<file path="src/rtl/led_snake_decoder_pkg.sv">
// Shared constants, FSM state type and rotation helper for the LED snake
// receive-side decoder.
package led_snake_pkg;

    localparam int LED_W   = 16;
    localparam int MAX_RUN = 8;

    typedef enum logic [1:0] {
        SEARCH  = 2'd0,
        CONFIRM = 2'd1,
        LOCKED  = 2'd2
    } state_t;

    // One-position left rotation, matching the generator's advance direction.
    function automatic logic [LED_W-1:0] rotl1(input logic [LED_W-1:0] v);
        return {v[LED_W-2:0], v[LED_W-1]};
    endfunction

endpackage

</file>
<file path="src/rtl/led_snake_decoder_if.sv">
// LED sample bus plus decoder status outputs; master drives samples,
// slave (the decoder) returns lock state and statistics.
interface led_snake_decoder_if #(
    parameter int ERR_CNT_W  = 8,
    parameter int STEP_CNT_W = 16
);

    logic                  i_led_valid;
    logic [15:0]           i_led;
    logic                  o_locked;
    logic [2:0]            o_length_code;
    logic [3:0]            o_head;
    logic                  o_err;
    logic [ERR_CNT_W-1:0]  o_err_count;
    logic [STEP_CNT_W-1:0] o_step_count;

    modport master (
        output i_led_valid, i_led,
        input  o_locked, o_length_code, o_head, o_err, o_err_count, o_step_count
    );

    modport slave (
        input  i_led_valid, i_led,
        output o_locked, o_length_code, o_head, o_err, o_err_count, o_step_count
    );

endinterface

</file>
<file path="src/rtl/led_snake_decoder_run_analyzer.sv">
// Combinational shape check of one LED sample: a single circular run of
// 1..MAX_RUN ones, reporting its length-1 and the index of its leading bit.
module led_run_analyzer
    import led_snake_pkg::*;
(
    input  logic [LED_W-1:0] i_led,
    output logic             o_well_formed,
    output logic [2:0]       o_run_len_m1,
    output logic [3:0]       o_head
);

    logic [4:0] w_pop;
    logic [4:0] w_rises;

    // A single run has exactly one 0->1 edge and one 1->0 edge going upward
    // around the ring; the 1->0 edge marks the head.
    always_comb begin
        w_pop   = '0;
        w_rises = '0;
        o_head  = '0;
        for (int i = 0; i < LED_W; i++) begin
            w_pop = w_pop + {4'd0, i_led[i]};
            if (!i_led[i] && i_led[(i + 1) % LED_W])
                w_rises = w_rises + 5'd1;
            if (i_led[i] && !i_led[(i + 1) % LED_W])
                o_head = i[3:0];
        end
    end

    assign o_run_len_m1  = 3'(w_pop - 5'd1);
    assign o_well_formed = (w_pop >= 5'd1) && (w_pop <= 5'(MAX_RUN)) && (w_rises == 5'd1);

endmodule

</file>
<file path="src/rtl/led_snake_decoder.sv">
// Locks onto the rotating snake pattern, flags illegal transitions while
// locked and keeps saturating error / wrapping step statistics.
module led_snake_decoder
    import led_snake_pkg::*;
#(
    parameter int ERR_CNT_W  = 8,
    parameter int STEP_CNT_W = 16
) (
    input  logic               clk,
    input  logic               rst,
    led_snake_decoder_if.slave bus
);

    state_t                r_state;
    state_t                w_nextState;
    logic [LED_W-1:0]      r_pattern;
    logic [2:0]            r_lengthCode;
    logic [3:0]            r_head;
    logic                  r_err;
    logic [ERR_CNT_W-1:0]  r_errCount;
    logic [STEP_CNT_W-1:0] r_stepCount;

    logic                  w_wellFormed;
    logic [2:0]            w_runLenM1;
    logic [3:0]            w_head;
    logic                  w_isHold;
    logic                  w_isStep;
    logic                  w_loadP;
    logic                  w_stepInc;
    logic                  w_violation;

    led_run_analyzer u_analyzer (
        .i_led         (bus.i_led),
        .o_well_formed (w_wellFormed),
        .o_run_len_m1  (w_runLenM1),
        .o_head        (w_head)
    );

    assign w_isHold = (bus.i_led == r_pattern);
    assign w_isStep = (bus.i_led == rotl1(r_pattern));

    always_ff @(posedge clk or posedge rst) begin
        if (rst)
            r_state <= SEARCH;
        else
            r_state <= w_nextState;
    end

    always_comb begin
        w_nextState = r_state;
        if (bus.i_led_valid) begin
            case (r_state)
                SEARCH: begin
                    if (w_wellFormed)
                        w_nextState = CONFIRM;
                end
                CONFIRM: begin
                    if (w_isHold)
                        w_nextState = CONFIRM;
                    else if (w_isStep)
                        w_nextState = LOCKED;
                    else if (!w_wellFormed)
                        w_nextState = SEARCH;
                end
                LOCKED: begin
                    if (!(w_isHold || w_isStep))
                        w_nextState = w_wellFormed ? CONFIRM : SEARCH;
                end
                default: w_nextState = SEARCH;
            endcase
        end
    end

    // Pattern-store / counter controls derived from the current state and sample.
    always_comb begin
        w_loadP     = 1'b0;
        w_stepInc   = 1'b0;
        w_violation = 1'b0;
        if (bus.i_led_valid) begin
            case (r_state)
                SEARCH: w_loadP = w_wellFormed;
                CONFIRM: begin
                    if (w_isStep) begin
                        w_loadP   = 1'b1;
                        w_stepInc = 1'b1;
                    end else if (!w_isHold) begin
                        w_loadP = w_wellFormed;
                    end
                end
                LOCKED: begin
                    if (w_isStep) begin
                        w_loadP   = 1'b1;
                        w_stepInc = 1'b1;
                    end else if (!w_isHold) begin
                        w_violation = 1'b1;
                        w_loadP     = w_wellFormed;
                    end
                end
                default: ;
            endcase
        end
    end

    always_ff @(posedge clk or posedge rst) begin
        if (rst) begin
            r_pattern    <= '0;
            r_lengthCode <= '0;
            r_head       <= '0;
            r_err        <= 1'b0;
            r_errCount   <= '0;
            r_stepCount  <= '0;
        end else begin
            r_err <= w_violation;
            if (w_loadP) begin
                r_pattern    <= bus.i_led;
                r_lengthCode <= w_runLenM1;
                r_head       <= w_head;
            end
            if (w_violation && (r_errCount != '1))
                r_errCount <= r_errCount + 1'b1;
            if (w_stepInc)
                r_stepCount <= r_stepCount + 1'b1;
        end
    end

    assign bus.o_locked      = (r_state == LOCKED);
    assign bus.o_length_code = r_lengthCode;
    assign bus.o_head        = r_head;
    assign bus.o_err         = r_err;
    assign bus.o_err_count   = r_errCount;
    assign bus.o_step_count  = r_stepCount;

endmodule

</file>
<file path="src/flat_wrapper.sv">
// flat-port wrapper written by rule: the top's interface ports become plain ports
module led_snake_decoder_flat import led_snake_pkg::*;
#(
    parameter int ERR_CNT_W  = 8,
    parameter int STEP_CNT_W = 16
)
  (clk, rst, bus_i_led_valid, bus_i_led, bus_o_locked, bus_o_length_code, bus_o_head, bus_o_err, bus_o_err_count, bus_o_step_count);
  led_snake_decoder_if #(.ERR_CNT_W(ERR_CNT_W), .STEP_CNT_W(STEP_CNT_W)) bus_i ();
  input  logic clk;
  input  logic rst;
  input wire logic [$bits(bus_i.i_led_valid)-1:0] bus_i_led_valid;
  input wire logic [$bits(bus_i.i_led)-1:0] bus_i_led;
  output wire logic [$bits(bus_i.o_locked)-1:0] bus_o_locked;
  output wire logic [$bits(bus_i.o_length_code)-1:0] bus_o_length_code;
  output wire logic [$bits(bus_i.o_head)-1:0] bus_o_head;
  output wire logic [$bits(bus_i.o_err)-1:0] bus_o_err;
  output wire logic [$bits(bus_i.o_err_count)-1:0] bus_o_err_count;
  output wire logic [$bits(bus_i.o_step_count)-1:0] bus_o_step_count;
  assign bus_i.i_led_valid = bus_i_led_valid;
  assign bus_i.i_led = bus_i_led;
  assign bus_o_locked = bus_i.o_locked;
  assign bus_o_length_code = bus_i.o_length_code;
  assign bus_o_head = bus_i.o_head;
  assign bus_o_err = bus_i.o_err;
  assign bus_o_err_count = bus_i.o_err_count;
  assign bus_o_step_count = bus_i.o_step_count;
  led_snake_decoder #(.ERR_CNT_W(ERR_CNT_W), .STEP_CNT_W(STEP_CNT_W)) u_core (.clk(clk), .rst(rst), .bus(bus_i));
endmodule
</file>
<file path="config.mk">
export PLATFORM = ihp-sg13g2
export DESIGN_NAME = led_snake_decoder_flat
export DESIGN_NICKNAME = d
export VERILOG_FILES = /design/src/rtl/led_snake_decoder_pkg.sv /design/src/rtl/led_snake_decoder_if.sv /design/src/rtl/led_snake_decoder_run_analyzer.sv /design/src/rtl/led_snake_decoder.sv /design/src/flat_wrapper.sv
export SDC_FILE = /design/constraint.sdc
export NUM_CORES = 1
export LEC_CHECK = 0
export BUFFER_PORTS_ARGS = -buffer_cell sg13g2_buf_2
export CORE_ASPECT_RATIO = 1.5
export CORE_UTILIZATION = 57
export DETAILED_ROUTE_END_ITERATION = 16
export PLACE_DENSITY = 0.77
export REMOVE_ABC_BUFFERS = 1
export SYNTH_ARGS = -nofsm -noshare
export SYNTH_HDL_FRONTEND = slang
export SYNTH_SLANG_ARGS = --single-unit
export TNS_END_PERCENT = 20
</file>
<file path="constraint.sdc">
create_clock -name clk -period 3 [get_ports clk]
set_input_delay 0.45 -clock clk [delete_from_list [all_inputs] [get_ports clk]]
set_output_delay 0.45 -clock clk [all_outputs]
set_load 0.02 [all_outputs]
</file>
* Word level (Yosys, flattened, before mapping)
Index checks and enable logic that the tools add are counted.
Word-level totals: register bits after elaboration 50, input port bits 19, output and inout bits 33
Operators by class: mux-type cells 49, order comparisons 2, reductions and logical operators 54, add/subtract/negate cells 33, equal/unequal tests 9
Operators with widths (count):
- 5-bit by 1-bit adder with 5-bit output (second input constant) | 15
- 5-bit two-way mux | 15
- 4-bit two-way mux | 14
- 5-bit by 1-bit adder with 5-bit output | 11
- 1-bit logical AND | 34
- 16-bit equality test | 2
- 16-bit by 1-bit adder with 16-bit output (second input constant) | 1
- 1-bit zero test | 16
- 1-bit two-way mux | 13
- 2-bit two-way mux | 5
- 8-bit by 1-bit adder with 8-bit output (second input constant) | 1
- 8-bit inequality test (second input constant) | 1
- 2-bit one-hot mux with 3 select lines | 1
- 4-bit by 1-bit adder with 5-bit output | 1
- 5-bit by 1-bit equality test with 1-bit output (second input constant) | 1
- 5-bit by 1-bit >= comparator with 1-bit output (second input constant) | 1
- 5-bit by 4-bit less-or-equal comparator with 1-bit output (second input constant) | 1
- 3-bit by 1-bit adder with 4-bit output | 1
- 4-bit inequality test (second input constant) | 1
- 4-bit AND reduction | 1
- 2-bit by 1-bit adder with 3-bit output | 1
- 3-bit by 1-bit subtractor with 3-bit output (second input constant) | 1
- 1-bit by 1-bit adder with 2-bit output | 1
- 2-bit by 1-bit equality test with 1-bit output (second input constant) | 1
- 7 further kinds | 7

* Logic depth before layout (Yosys ltp)
Gate-level depths: netlist of the first run.
word-level depth 39, gate-level depth with buffers 15, gate-level depth less buffers 11

* Modules after synthesis
A second synthesis of the first run with hierarchy kept.
Second synthesis, totals: cells, all modules 491, area total of the unflattened synthesis 7326.2 µm²
Modules (own cells, without submodules):
- led_snake_decoder | instances 1, area an instance 4503.3 µm², cells each 213
- led_run_analyzer | instances 1, area an instance 2822.9 µm², cells each 278

* Least setup slack after synthesis of the first run
No wires, ideal clock.
kind input to register, from in bus_i_led[9], to reg u_core.r_pattern[13], cell stages on the path 15, setup slack 0.378 ns, arrival 2.499 ns, buffers on the path 4, data required time 2.877 ns, cells stage by stage buf_8 > xor2_1 > xnor2_1 > xnor2_1 > a21o_2 > nand3_1 > buf_4 > nand3_1 > nand3b_1 > nor4_1 > mux2_2 > o21ai_1 > buf_4 > buf_16 > mux2_1
On the way: cells in the longest elaborated chain, start to end 22, elaborated cells on any way between the ends 36
RTL lines:
- start: declaration | RTL line flat_wrapper.sv:12 | input wire logic [$bits(bus_i.i_led)-1:0] bus_i_led;
- 1-bit logical AND | RTL line led_snake_decoder_run_analyzer.sv:23 | if (!i_led[i] && i_led[(i + 1) % LED_W])
- 5-bit two-way mux | RTL line led_snake_decoder_run_analyzer.sv:23
- 5-bit by 1-bit adder with 5-bit output | RTL line led_snake_decoder_run_analyzer.sv:24 | w_rises = w_rises + 5'd1;
- 5-bit two-way mux | RTL line led_snake_decoder_run_analyzer.sv:23
- 5-bit by 1-bit adder with 5-bit output | RTL line led_snake_decoder_run_analyzer.sv:24
- 5-bit two-way mux | RTL line led_snake_decoder_run_analyzer.sv:23
- 5-bit by 1-bit adder with 5-bit output | RTL line led_snake_decoder_run_analyzer.sv:24
- 5-bit two-way mux | RTL line led_snake_decoder_run_analyzer.sv:23
- [... 6 more ...]
- 5-bit by 1-bit adder with 5-bit output | RTL line led_snake_decoder_run_analyzer.sv:24
- 5-bit two-way mux | RTL line led_snake_decoder_run_analyzer.sv:23
- 5-bit by 1-bit equality test with 1-bit output | RTL line led_snake_decoder_run_analyzer.sv:31 | assign o_well_formed = (w_pop >= 5'd1) && (w_pop <= 5'(MAX_RUN)) && (w_rises == 5'd1);
- 1-bit logical AND | RTL line led_snake_decoder_run_analyzer.sv:31
- 1-bit two-way mux | RTL line led_snake_decoder.sv:86, led_snake_decoder.sv:94
- 1-bit two-way mux | RTL line led_snake_decoder.sv:91 | if (w_isStep) begin
- 1-bit one-hot mux with 2 select lines (*) | RTL line led_snake_decoder.sv:80 | case (r_state)
- 1-bit two-way mux (*) | RTL line led_snake_decoder.sv:79 | if (bus.i_led_valid) begin
- end signal: assignment | RTL line led_snake_decoder.sv:115 | r_pattern <= bus.i_led;
- end: declaration | RTL line led_snake_decoder.sv:16 | logic [LED_W-1:0] r_pattern;
Every way passes the cells marked *; elsewhere a longest branch is shown, timed or not. A chain may end at the register's enable or synchronous reset.

* Final worst setup path of the first run
from in bus_i_led[5], to reg u_core.r_head[0], in the netlist u_core.bus.o_head[0]
On the way: cells in the longest elaborated chain, start to end 30, elaborated cells on any way between the ends 62
RTL lines:
- 1-bit logical AND | RTL line led_snake_decoder_run_analyzer.sv:23
- 5-bit two-way mux | RTL line led_snake_decoder_run_analyzer.sv:23
- 5-bit by 1-bit adder with 5-bit output | RTL line led_snake_decoder_run_analyzer.sv:24
- 5-bit two-way mux | RTL line led_snake_decoder_run_analyzer.sv:23
- 5-bit by 1-bit adder with 5-bit output | RTL line led_snake_decoder_run_analyzer.sv:24
- 5-bit two-way mux | RTL line led_snake_decoder_run_analyzer.sv:23
- 5-bit by 1-bit adder with 5-bit output | RTL line led_snake_decoder_run_analyzer.sv:24
- 5-bit two-way mux | RTL line led_snake_decoder_run_analyzer.sv:23
- [... 14 more ...]
- 5-bit by 1-bit adder with 5-bit output | RTL line led_snake_decoder_run_analyzer.sv:24
- 5-bit two-way mux | RTL line led_snake_decoder_run_analyzer.sv:23
- 5-bit by 1-bit equality test with 1-bit output | RTL line led_snake_decoder_run_analyzer.sv:31
- 1-bit logical AND | RTL line led_snake_decoder_run_analyzer.sv:31
- 1-bit two-way mux | RTL line led_snake_decoder.sv:86, led_snake_decoder.sv:94
- 1-bit two-way mux | RTL line led_snake_decoder.sv:91
- 1-bit one-hot mux with 2 select lines | RTL line led_snake_decoder.sv:80
- 1-bit two-way mux | RTL line led_snake_decoder.sv:79
- end signal: assignment | RTL line led_snake_decoder.sv:117 | r_head <= w_head;
- end: declaration | RTL line led_snake_decoder.sv:18 | logic [3:0] r_head;
Parallel ways exist; a longest one is shown, timed or not.

==> metrics.cfg, run 1 <==
[power_and_ir_drop]
p_sw_share_pct=26.1
power_frac_clock_pct=12.4
ir_worst_vdd_mv=1.97
pwr-share-comb_pct=31.1
p_int_mw=1.50
total_power_mw=2.03
switchingPower_uw=529
seq_power_share_pct=56.6
p_per_area_mw_per_mm2=254
leakagePower_nw=334

[timing]
max-slew-margin-rel_pct=86.5
fin_crit_ns=2.70
final.setup_skew_ns=0.00371
tightest_slew_ns=0.338
min_period_over_period_pct=90.0
finalMaxSlewViolations=0
fin_ws_ns=0.299
setup_viol=0
drv_fanout=0
setup_tns_ns=0
max_freq_ghz=0.370
hold_viol=0
grt_setup_unrepaired=no

[logic_synthesis]
yosysMostFrequentCell=xnor2_1
synthTopCellsByCount=51 x xnor2_1, 50 x dfrbpq_1, 42 x nand2_1
ys_ff_latch=50
synth_flop_cell=dfrbpq_1
synth.largest_area_cell=dfrbpq_1
ys_seq_area_share_pct=32.6
synth_top_area_share_pct=32.6
synth.distinct_cells=34
syn-instance-count=508
synth_area_per_cell_um2=14.8
yosysWarnings=1
syn-cell-area_mm2=0.00751
synth_area_leaders=dfrbpq_1 33%, xnor2_1 9.9%, mux2_1 6.8%

[critical_path]
reg2reg_depth=11
slowest_stage=a221oi_1
critPathArrivalTime_ns=2.82
reg2reg_slack_ns=0.79
end_kind=flip-flop
slowest_delay_ns=0.25
crit_chain=buf_2, buf_1, buf_1, nand2b_1, a22oi_1, a22oi_1, a221oi_1, xnor2_1, mux2_1, o21ai_1, nor3_1, nand3b_1, o21ai_1, buf_8, buf_2, mux2_1
worst-setup-path-type=in -> reg
worst-path-max-fanout=8
start_kind=primary input
reg2reg_to=u_core.bus.o_step_count[15]
required_ns=3.11
r2r-start=u_core.r_pattern[2]

[routing]
first_pass_iters=4
final_antenna_net_count=0
avgViaCountPerCell=6.35
avgRoutedWirePerCell_um=23.0
drtIter0Drc=209
drc_errors=0
metal3_length_mm=4.85
wl_mm=13.3
dr_total_vias=3677
wl_metal2_mm=7.82
metal4_length_um=658

[clocking]
cts_sinks=50
cts_buffers=9
cts_tree=done
ctsResizeCount=0
cts-hold-fix-buffers=0
h-tree-depth=3
clock_latency_ns=0.23
path_clk_slew_ns=0.04
root_buffer=buf_4
postCtsSetupBuffers=0
clock_path_buffers=2

[grt]
antenna_found_initial=0
globalRoutemetal3Util_pct=10.2
grt_usage_pct=8.33
grtUsagemetal2_pct=24.3
grt-ovfl-total=0
grt_max_degree=9
grt_most_used_layer=Metal2
grt_pass1_wl_mm=21.7
grt_pass1_vias=3430
use_metal4_pct=0.181

[die]
nWellTaps=0
die_h_um=176
rows=36
core_mm2=0.0127
initial_core_util_pct=59.2
die_width_um=129
die_area_mm2=0.0226
ios=52

[placement]
io_buffers=51
dp.final_hpwl_mm=11.0
gp_congestion=0.505
place_ws_ns=0.0531
placed_cell_area_mm2=0.00783

[run_status]
outcome=finished clean

[worst_hold_path]
hold_path_class=reg -> reg
hold_end=u_core.bus.o_step_count[15]
holdPathStages=1
min_from=u_core.bus.o_step_count[15]

[final_layout]
areaGrowthSynthToFinish_pct=6.43
layout-drive-gt1-share_pct=11.6
antenna_cells=0
stdcell_area_mm2=0.00799
num-fill-cells=650
final_net_count=594

[flow_run]
maxCapViolCount=0

==> metrics by stage <==
step                cells  util (%)  hold slack [ns]
finish                579      63.0            0.284
global route          579      63.0            0.309
CTS                   579      63.0            0.288
detailed placement    564      61.8            0.273
global placement      564      61.8            0.270
floorplan             463         -            0.320
==> cells by family (layout without fill, tap and decap cells) <==
| group | after synthesis | after routing | synth area share, % |
|---|---|---|---|
| simple gates | 181 | 181 | 21.8 |
| compound gates | 103 | 103 | 14.6 |
| xor+xnor | 80 | 80 | 15.5 |
| buf+inv | 65 | 136 | 8.44 |
| flops | 50 | 50 | 32.6 |
| mux | 29 | 29 | 7.03 |
==> routing by layer <==
layer	share of wire, %	vias up
Metal1	-	1941
Metal2	59	1616
Metal3	36	120
Metal4	4.9	0
Metal5	0	-
==> sequential cells by signal, summed over array words and instances, names as in the netlist <==
signal,cells
u_core.bus.o_err,1
u_core.r_pattern,16
u_core.r_state,2
u_core.bus.o_length_code,3
u_core.bus.o_head,4
u_core.bus.o_err_count,8
u_core.bus.o_step_count,16
==> worst max-delay path: cells and delay by family <==
family | cells | cell delay [ns]
buf+inv | 5 | 0.67
compound gates | 5 | 0.65
simple gates | 3 | 0.48
mux | 2 | 0.33
xor+xnor | 1 | 0.23
==> placed cells by master (no fill, tap or decap), types with 3 or more instances in the layout <==
master / synthesis / routed
nand4_1: 12 / 12
a21o_1: 12 / 12
nand3_1: 21 / 21
xnor2_1: 51 / 51
a221oi_1: 18 / 18
nand3b_1: 6 / 6
nor2b_1: 10 / 10
a22oi_1: 9 / 9
or3_1: 3 / 3
and3_1: 4 / 4
a21oi_1: 25 / 25
buf_4: 6 / 9
buf_1: 26 / 48
and2_1: 12 / 12
nand2b_1: 10 / 10
mux2_1: 28 / 28
nor3_1: 9 / 9
buf_2: 7 / 52
xor2_1: 29 / 29
inv_1: 20 / 26
nor2_1: 28 / 28
o21ai_1: 38 / 38
or2_1: 8 / 8
dfrbpq_1: 50 / 50
nand2_1: 42 / 42
nor4_1: 11 / 11
==> cell type report <==
cell class	count	area, um2	share of cell area [%]
inverters	20	109	1.36
clock buffers	9	131	1.64
multi-input cells	393	4420	55.4
flip-flops and latches	50	2450	30.7
repair buffers	101	844	10.6
clock inverters	6	32.7	0.409
==> power groups by stage <==
stage	sequential, mW	combinational, mW	clock [mW]
finish	1.15	0.631	0.251
global route	1.16	0.694	0.283
CTS	1.15	0.630	0.258
detailed placement	1.16	0.631	0
global placement	1.16	0.617	0
floorplan	1.17	0.442	0
==> worst max path at each step <==
stage,depth (start not counted),start,slack (ns),to
final,16,bus_i_led[5],0.30,u_core.bus.o_head[0]
after global routing,16,bus_i_led[5],0.02,u_core.bus.o_head[0]
after CTS,16,bus_i_led[5],0.31,u_core.bus.o_head[0]
after detailed placement,16,bus_i_led[5],0.05,u_core.bus.o_head[0]
after global placement,16,bus_i_led[5],0.12,u_core.r_pattern[11]
after floorplan,11,bus_i_led[9],-0.32,u_core.bus.o_head[0]
Note: power is estimated with default switching activity, not from simulation.
==> run 2, diff against run 1 <==
--- a/config.mk
+++ b/config.mk
@@ -6,12 +6,13 @@
 export NUM_CORES = 1
 export LEC_CHECK = 0
 export BUFFER_PORTS_ARGS = -buffer_cell sg13g2_buf_2
-export CORE_ASPECT_RATIO = 1.5
+export CORE_ASPECT_RATIO = 2
 export CORE_UTILIZATION = 57
 export DETAILED_ROUTE_END_ITERATION = 16
 export PLACE_DENSITY = 0.77
 export REMOVE_ABC_BUFFERS = 1
 export SYNTH_ARGS = -nofsm -noshare
 export SYNTH_HDL_FRONTEND = slang
+export SYNTH_HIERARCHICAL = 1
 export SYNTH_SLANG_ARGS = --single-unit
 export TNS_END_PERCENT = 20
==> run 2 against run 1 <==
Net effect:
- synthesized cell count is 3.3% lower
- register-to-register slack better by 0.45 ns
- final area is 1.4% higher
- first-iteration DRC count is 110% higher
==> metrics.cfg, run 2 <==
[run_status]
outcome=finished clean

[logic_synthesis]
yosysWarnings=5
synth_compound_area_share_pct=14.5
synth_area_leaders=dfrbpq_1 33%, xor2_1 9.3%, xnor2_1 7.7%
synth.largest_area_cell=dfrbpq_1
synth_area_per_cell_um2=14.9
ys_ff_latch=50
synth_flop_cell=dfrbpq_1
yosysMostFrequentCell=dfrbpq_1
synthTopCellsByCount=50 x dfrbpq_1, 48 x o21ai_1, 47 x xor2_1
synth.distinct_cells=38
synth_top_area_share_pct=33.4
yosys.area_share.simple_pct=20.9
synth_xor_area_share_pct=17.0
ys_seq_area_share_pct=33.4
syn-cell-area_mm2=0.00733
yosys-mux-area-fraction_pct=6.81
syn-instance-count=491
synth_comb_area_leader=simple AND/OR/NAND/NOR gates

[power_and_ir_drop]
total_power_mw=2.21
p_sw_share_pct=26.1
p_per_area_mw_per_mm2=273
p_int_mw=1.63
seq_power_share_pct=53.0
ir_worst_vdd_mv=1.72
switchingPower_uw=577
pwr-share-comb_pct=29.8
power_frac_clock_pct=17.3
leakagePower_nw=325

[clocking]
path_clk_slew_ns=0.03
clock_path_buffers=2
h-tree-depth=3
cts_buffers=9
cts_sinks=50
root_buffer=buf_8
clock_latency_ns=0.17
cts_tree=done

[timing]
min_period_over_period_pct=92.6
finalMaxSlewViolations=0
max_freq_ghz=0.360
tightest_slew_ns=0.345
fin_crit_ns=2.78
max-slew-margin-rel_pct=86.3
drv_fanout=0
final.setup_skew_ns=0.00309
setup_viol=0
grt_setup_unrepaired=no
hold_viol=0

[die]
die_h_um=195
die_area_mm2=0.0225
nWellTaps=0
die_width_um=115
initial_core_util_pct=57.9
rows=42
ios=52
core_mm2=0.0127

[routing]
avgViaCountPerCell=6.56
drc_errors=0
first_pass_iters=4
drtIter0Drc=448
final_antenna_net_count=0
dr_total_vias=3865
avgRoutedWirePerCell_um=24.8
metal4_length_mm=1.73
wl_mm=14.6
metal3_length_mm=4.84
wl_metal2_mm=8.05

[placement]
dp.final_hpwl_mm=12.2
gp_congestion=0.581
io_buffers=51
placed_cells=572

[grt]
grt_max_degree=9
grt-ovfl-total=0
grt_pass1_vias=3516
grt_pass1_wl_mm=23.0
antenna_found_initial=0
grt_usage_pct=9.01

[final_layout]
final_cell_mix=55 x buf_2, 50 x dfrbpq_1, 49 x buf_1
finalNonFillerCells=589
final_net_count=604
areaGrowthSynthToFinish_pct=10.5
num-fill-cells=673
antenna_cells=0
layout-drive-gt1-share_pct=13.6
final_common_cell=buf_2

[critical_path]
start_kind=primary input
worst-setup-path-type=in -> reg
critPathArrivalTime_ns=2.83
worst-path-max-fanout=7
required_ns=3.05
end_kind=flip-flop

[worst_hold_path]
hold_path_class=reg -> reg

[flow_run]
maxCapViolCount=0

## run 2: final cells by class
cell class / count / area (um2) / area share [%]
sequential: 50 / 2450 / 30.2
clock buffer: 9 / 212 / 2.62
inverter: 31 / 171 / 2.11
timing repair buffer: 106 / 893 / 11.0
multi-input combinational: 387 / 4340 / 53.6
clock inverter: 6 / 32.7 / 0.403
## run 2: cells by family (layout without fill, tap and decap cells)
| group | count (synthesis) | after routing |
|---|---|---|
| xor gates and xnor gates | 86 | 86 |
| AOI/OAI and AO/OA | 105 | 105 |
| buffers and inverters | 54 | 152 |
| and+or+nand+nor | 169 | 169 |
| muxes | 27 | 27 |
| DFF | 50 | 50 |
## run 2: path summary, 6_finish.rpt
kind	from	to	slack (ns)	cells after the start
max in group asynchronous	rst	u_core/r_pattern[7]	1.71	5
max reg2reg	u_core/r_pattern[10]	u_core/bus.o_step_count[15]	1.24	6
max	bus_i_led[9]	u_core/bus.o_length_code[0]	0.22	17
min in group asynchronous	rst	u_core/bus.o_length_code[2]	0.55	2
min reg2reg	u_core/bus.o_step_count[1]	u_core/bus.o_step_count[1]	0.29	1
min	u_core/bus.o_step_count[1]	u_core/bus.o_step_count[1]	0.29	1
## run 2: metrics by stage
stage	utilization (%)	cell area (um2)	hold slack, ns	setup TNS [ns]	setup slack (ns)
global route	64.0	8100	0.313	0	0.0365
detailed placement	61.9	7840	0.284	0	0.0102
floorplan	-	6960	0.316	-11.72	-0.542
global placement	61.9	7840	0.272	0	0.116
CTS	63.9	8080	0.294	0	0.192
finish	64.0	8100	0.291	0	0.222
## run 2: critical path: stages
cell and delay (ns):
buf_2 0.08, xor2_1 0.15, xnor2_1 0.17, xnor2_1 0.12
buf_2 0.12, nor4_1 0.07, nor4_2 0.31, nand2_2 0.14
xnor2_1 0.18, a21o_1 0.14, a21o_1 0.12, a21oi_1 0.07
inv_1 0.06, a221oi_1 0.14, buf_2 0.17, buf_1 0.14
mux2_2 0.19
## run 2: timing repair
item                       in CTS  in global routing
hold buffers                    0                  0
setup buffers                   0                  2
hold endpoints to repair        0                  0
resized for setup               0                  0
setup endpoints to repair       0                 19
## run 2: power by group through the flow
stage	registers, mW	logic (mW)	clock network (mW)
2_1_floorplan	1.17	0.454	0
3_3_place_gp	1.17	0.629	0
3_5_place_dp	1.18	0.648	0
4_1_cts	1.17	0.648	0.389
5_1_grt	1.19	0.719	0.410
6_report	1.17	0.657	0.381
## run 2: routing by layer
metal   vias to the layer above  share of wire, %  GRT usage [%]
Metal1                     1940                 -              -
Metal2                     1715                55           25.8
Metal3                      208                33           9.82
Metal4                        2                12           1.96
Metal5                        -             0.014              0
==> run 3, diff against run 2 <==
--- a/config.mk
+++ b/config.mk
@@ -6,7 +6,7 @@
 export NUM_CORES = 1
 export LEC_CHECK = 0
 export BUFFER_PORTS_ARGS = -buffer_cell sg13g2_buf_2
-export CORE_ASPECT_RATIO = 2
+export CORE_ASPECT_RATIO = 1.25
 export CORE_UTILIZATION = 57
 export DETAILED_ROUTE_END_ITERATION = 16
 export PLACE_DENSITY = 0.77
==> run 3 against run 2 <==
Net effect:
- final cell count is 0.34% lower
- clock skew is 0.0011 ns higher
- critical path type unchanged
- non-clock buffer count shrank 2
- count of clock-buffer cells in the layout unchanged
- die area shrank 1.9%
- sequential power about the same
- critical endpoint unchanged
- first-iteration DRC count fell by 2.9%
- worst hold slack worse by 0.0029 ns
- core utilization decreased by 0.074 points
- clock power down 34%
- register-to-register slack lost 0.03 ns
- setup slack lost 0.026 ns
- largest power group unchanged
==> metrics.cfg, run 3 (synthesis gave the netlist of run 2 again) <==
[timing]
hold_slack_ns=0.288
fin_ws_ns=0.196
setup_viol=0
fin_crit_ns=2.80
hold_viol=0
tightest_slew_ns=0.373
max_freq_ghz=0.357
finalMaxSlewViolations=0
final.setup_skew_ns=0.00417
min_period_over_period_pct=93.5
drv_fanout=0
max-slew-margin-rel_pct=85.1

[routing]
avgViaCountPerCell=6.49
drc_errors=0
wl_mm=14.0
first_pass_iters=4
final_antenna_net_count=0
drtIter0Drc=435
avgRoutedWirePerCell_um=23.9
dr_total_vias=3810

[final_layout]
final_common_cell=buf_2
layout-drive-gt1-share_pct=14.1
final_cell_mix=55 x buf_2, 50 x dfrbpq_1, 48 x o21ai_1
final_net_count=602
num-fill-cells=688
seqCellArea_mm2=0.00245
areaGrowthSynthToFinish_pct=9.73
antenna_cells=0
multi_input_area_mm2=0.00436
finalNonFillerCells=587

[clocking]
h-tree-depth=3
root_buffer=buf_4
clock_latency_ns=0.23
cts_buffers=9
clock_path_buffers=2
cts_tree=done
cts_sinks=50
path_clk_slew_ns=0.05

[placement]
placed_cells=568
place_ws_ns=-0.0693
io_buffers=51
dp.final_hpwl_mm=11.4
gp_congestion=0.462

[die]
ios=52
core_mm2=0.0126
initial_core_util_pct=58.3
die_area_mm2=0.0221
die_width_um=136
nWellTaps=0
rows=33
die_h_um=162

[critical_path]
critPathCapture=u_core/bus.o_length_code[0]
reg2reg_to=u_core/bus.o_step_count[15]
reg2reg_slack_ns=1.21
required_ns=3.11
reg2reg_depth=6
critPathArrivalTime_ns=2.91
start_kind=primary input
end_kind=flip-flop
r2r-start=u_core/r_pattern[2]
worst-setup-path-type=in -> reg
worst-path-max-fanout=8
crit_start=bus_i_led[7]

[grt]
use_metal4_pct=0.124
grt_most_used_layer=Metal2
antenna_found_initial=0
grt_usage_pct=8.88
globalRoutemetal3Util_pct=11.7
grt_pass1_wl_mm=22.7
grt_max_degree=9
grtUsagemetal2_pct=25.1
grt-ovfl-total=0
grt_pass1_vias=3587

[power_and_ir_drop]
ir_worst_vdd_mv=3.51
total_power_mw=2.09
leakagePower_nw=320
p_per_area_mw_per_mm2=260

[run_status]
outcome=finished clean

[flow_run]
maxCapViolCount=0

[worst_hold_path]
hold_path_class=reg -> reg

[run 3: metrics by stage]
| step | setup TNS [ns] | cell area [um2] | utilization, % |
|---|---|---|---|
| final | 0 | 8040 | 63.9 |
| after global routing | -0.000289 | 8040 | 63.9 |
| after CTS | 0 | 7970 | 63.4 |
| after detailed placement | -0.751 | 7810 | 62.1 |
| after global placement | 0 | 7810 | 62.1 |
| after floorplan | -11.72 | 6960 | - |
[run 3: what timing repair did]
action                                  in CTS  in global routing
hold endpoints to repair                     0                  0
gates resized for setup                      0                  3
endpoints found under the setup margin       0                 23
setup buffers                                0                  4
hold buffers                                 0                  0
[run 3: worst min path at each step]
| stage | cells past startpoint | slack (ns) | startpoint | endpoint |
|---|---|---|---|---|
| CTS | 1 | 0.29 | u_core/bus.o_step_count[15] | u_core/bus.o_step_count[15] |
| floorplan | 1 | 0.32 | u_core/bus.o_step_count[15] | u_core/bus.o_step_count[15] |
| finish | 1 | 0.29 | u_core/bus.o_step_count[15] | u_core/bus.o_step_count[15] |
| global route | 1 | 0.31 | u_core/bus.o_step_count[13] | u_core/bus.o_step_count[13] |
| detailed placement | 1 | 0.28 | u_core/bus.o_step_count[15] | u_core/bus.o_step_count[15] |
| global placement | 1 | 0.27 | u_core/bus.o_step_count[15] | u_core/bus.o_step_count[15] |
[run 3: critical path, stage by stage]
cell and delay, ns:
buf_2 0.09, xor2_1 0.15, xnor2_1 0.14, xnor2_1 0.11, buf_8 0.10, nor4_1 0.21, nor4_2 0.13, buf_1 0.10
a22oi_1 0.08, nand4_1 0.21, a21o_1 0.16, a21o_1 0.12, a21oi_1 0.08, inv_1 0.09, a221oi_1 0.19, buf_4 0.19
buf_8 0.10, mux2_2 0.17
[run 3: final cells by class]
cell class	instances	area share (%)
sequential	50	30.5
timing repair buffer	104	11.1
clock buffer	9	1.62
clock inverter	6	0.406
inverter	31	2.12
multi-input combinational	387	54.3
[run 3: report_power, final]
group	switching (mW)	internal [mW]
combinational	0.338	0.332
clock	0.136	0.116
sequential	0.0900	1.08
total	0.564	1.52
[run 3: per-layer routing]
metal   share of wire [%]  wire length [um]
Metal2                 56              7800
Metal3                 38              5300
Metal4                6.6               922
Metal5                  0                 0
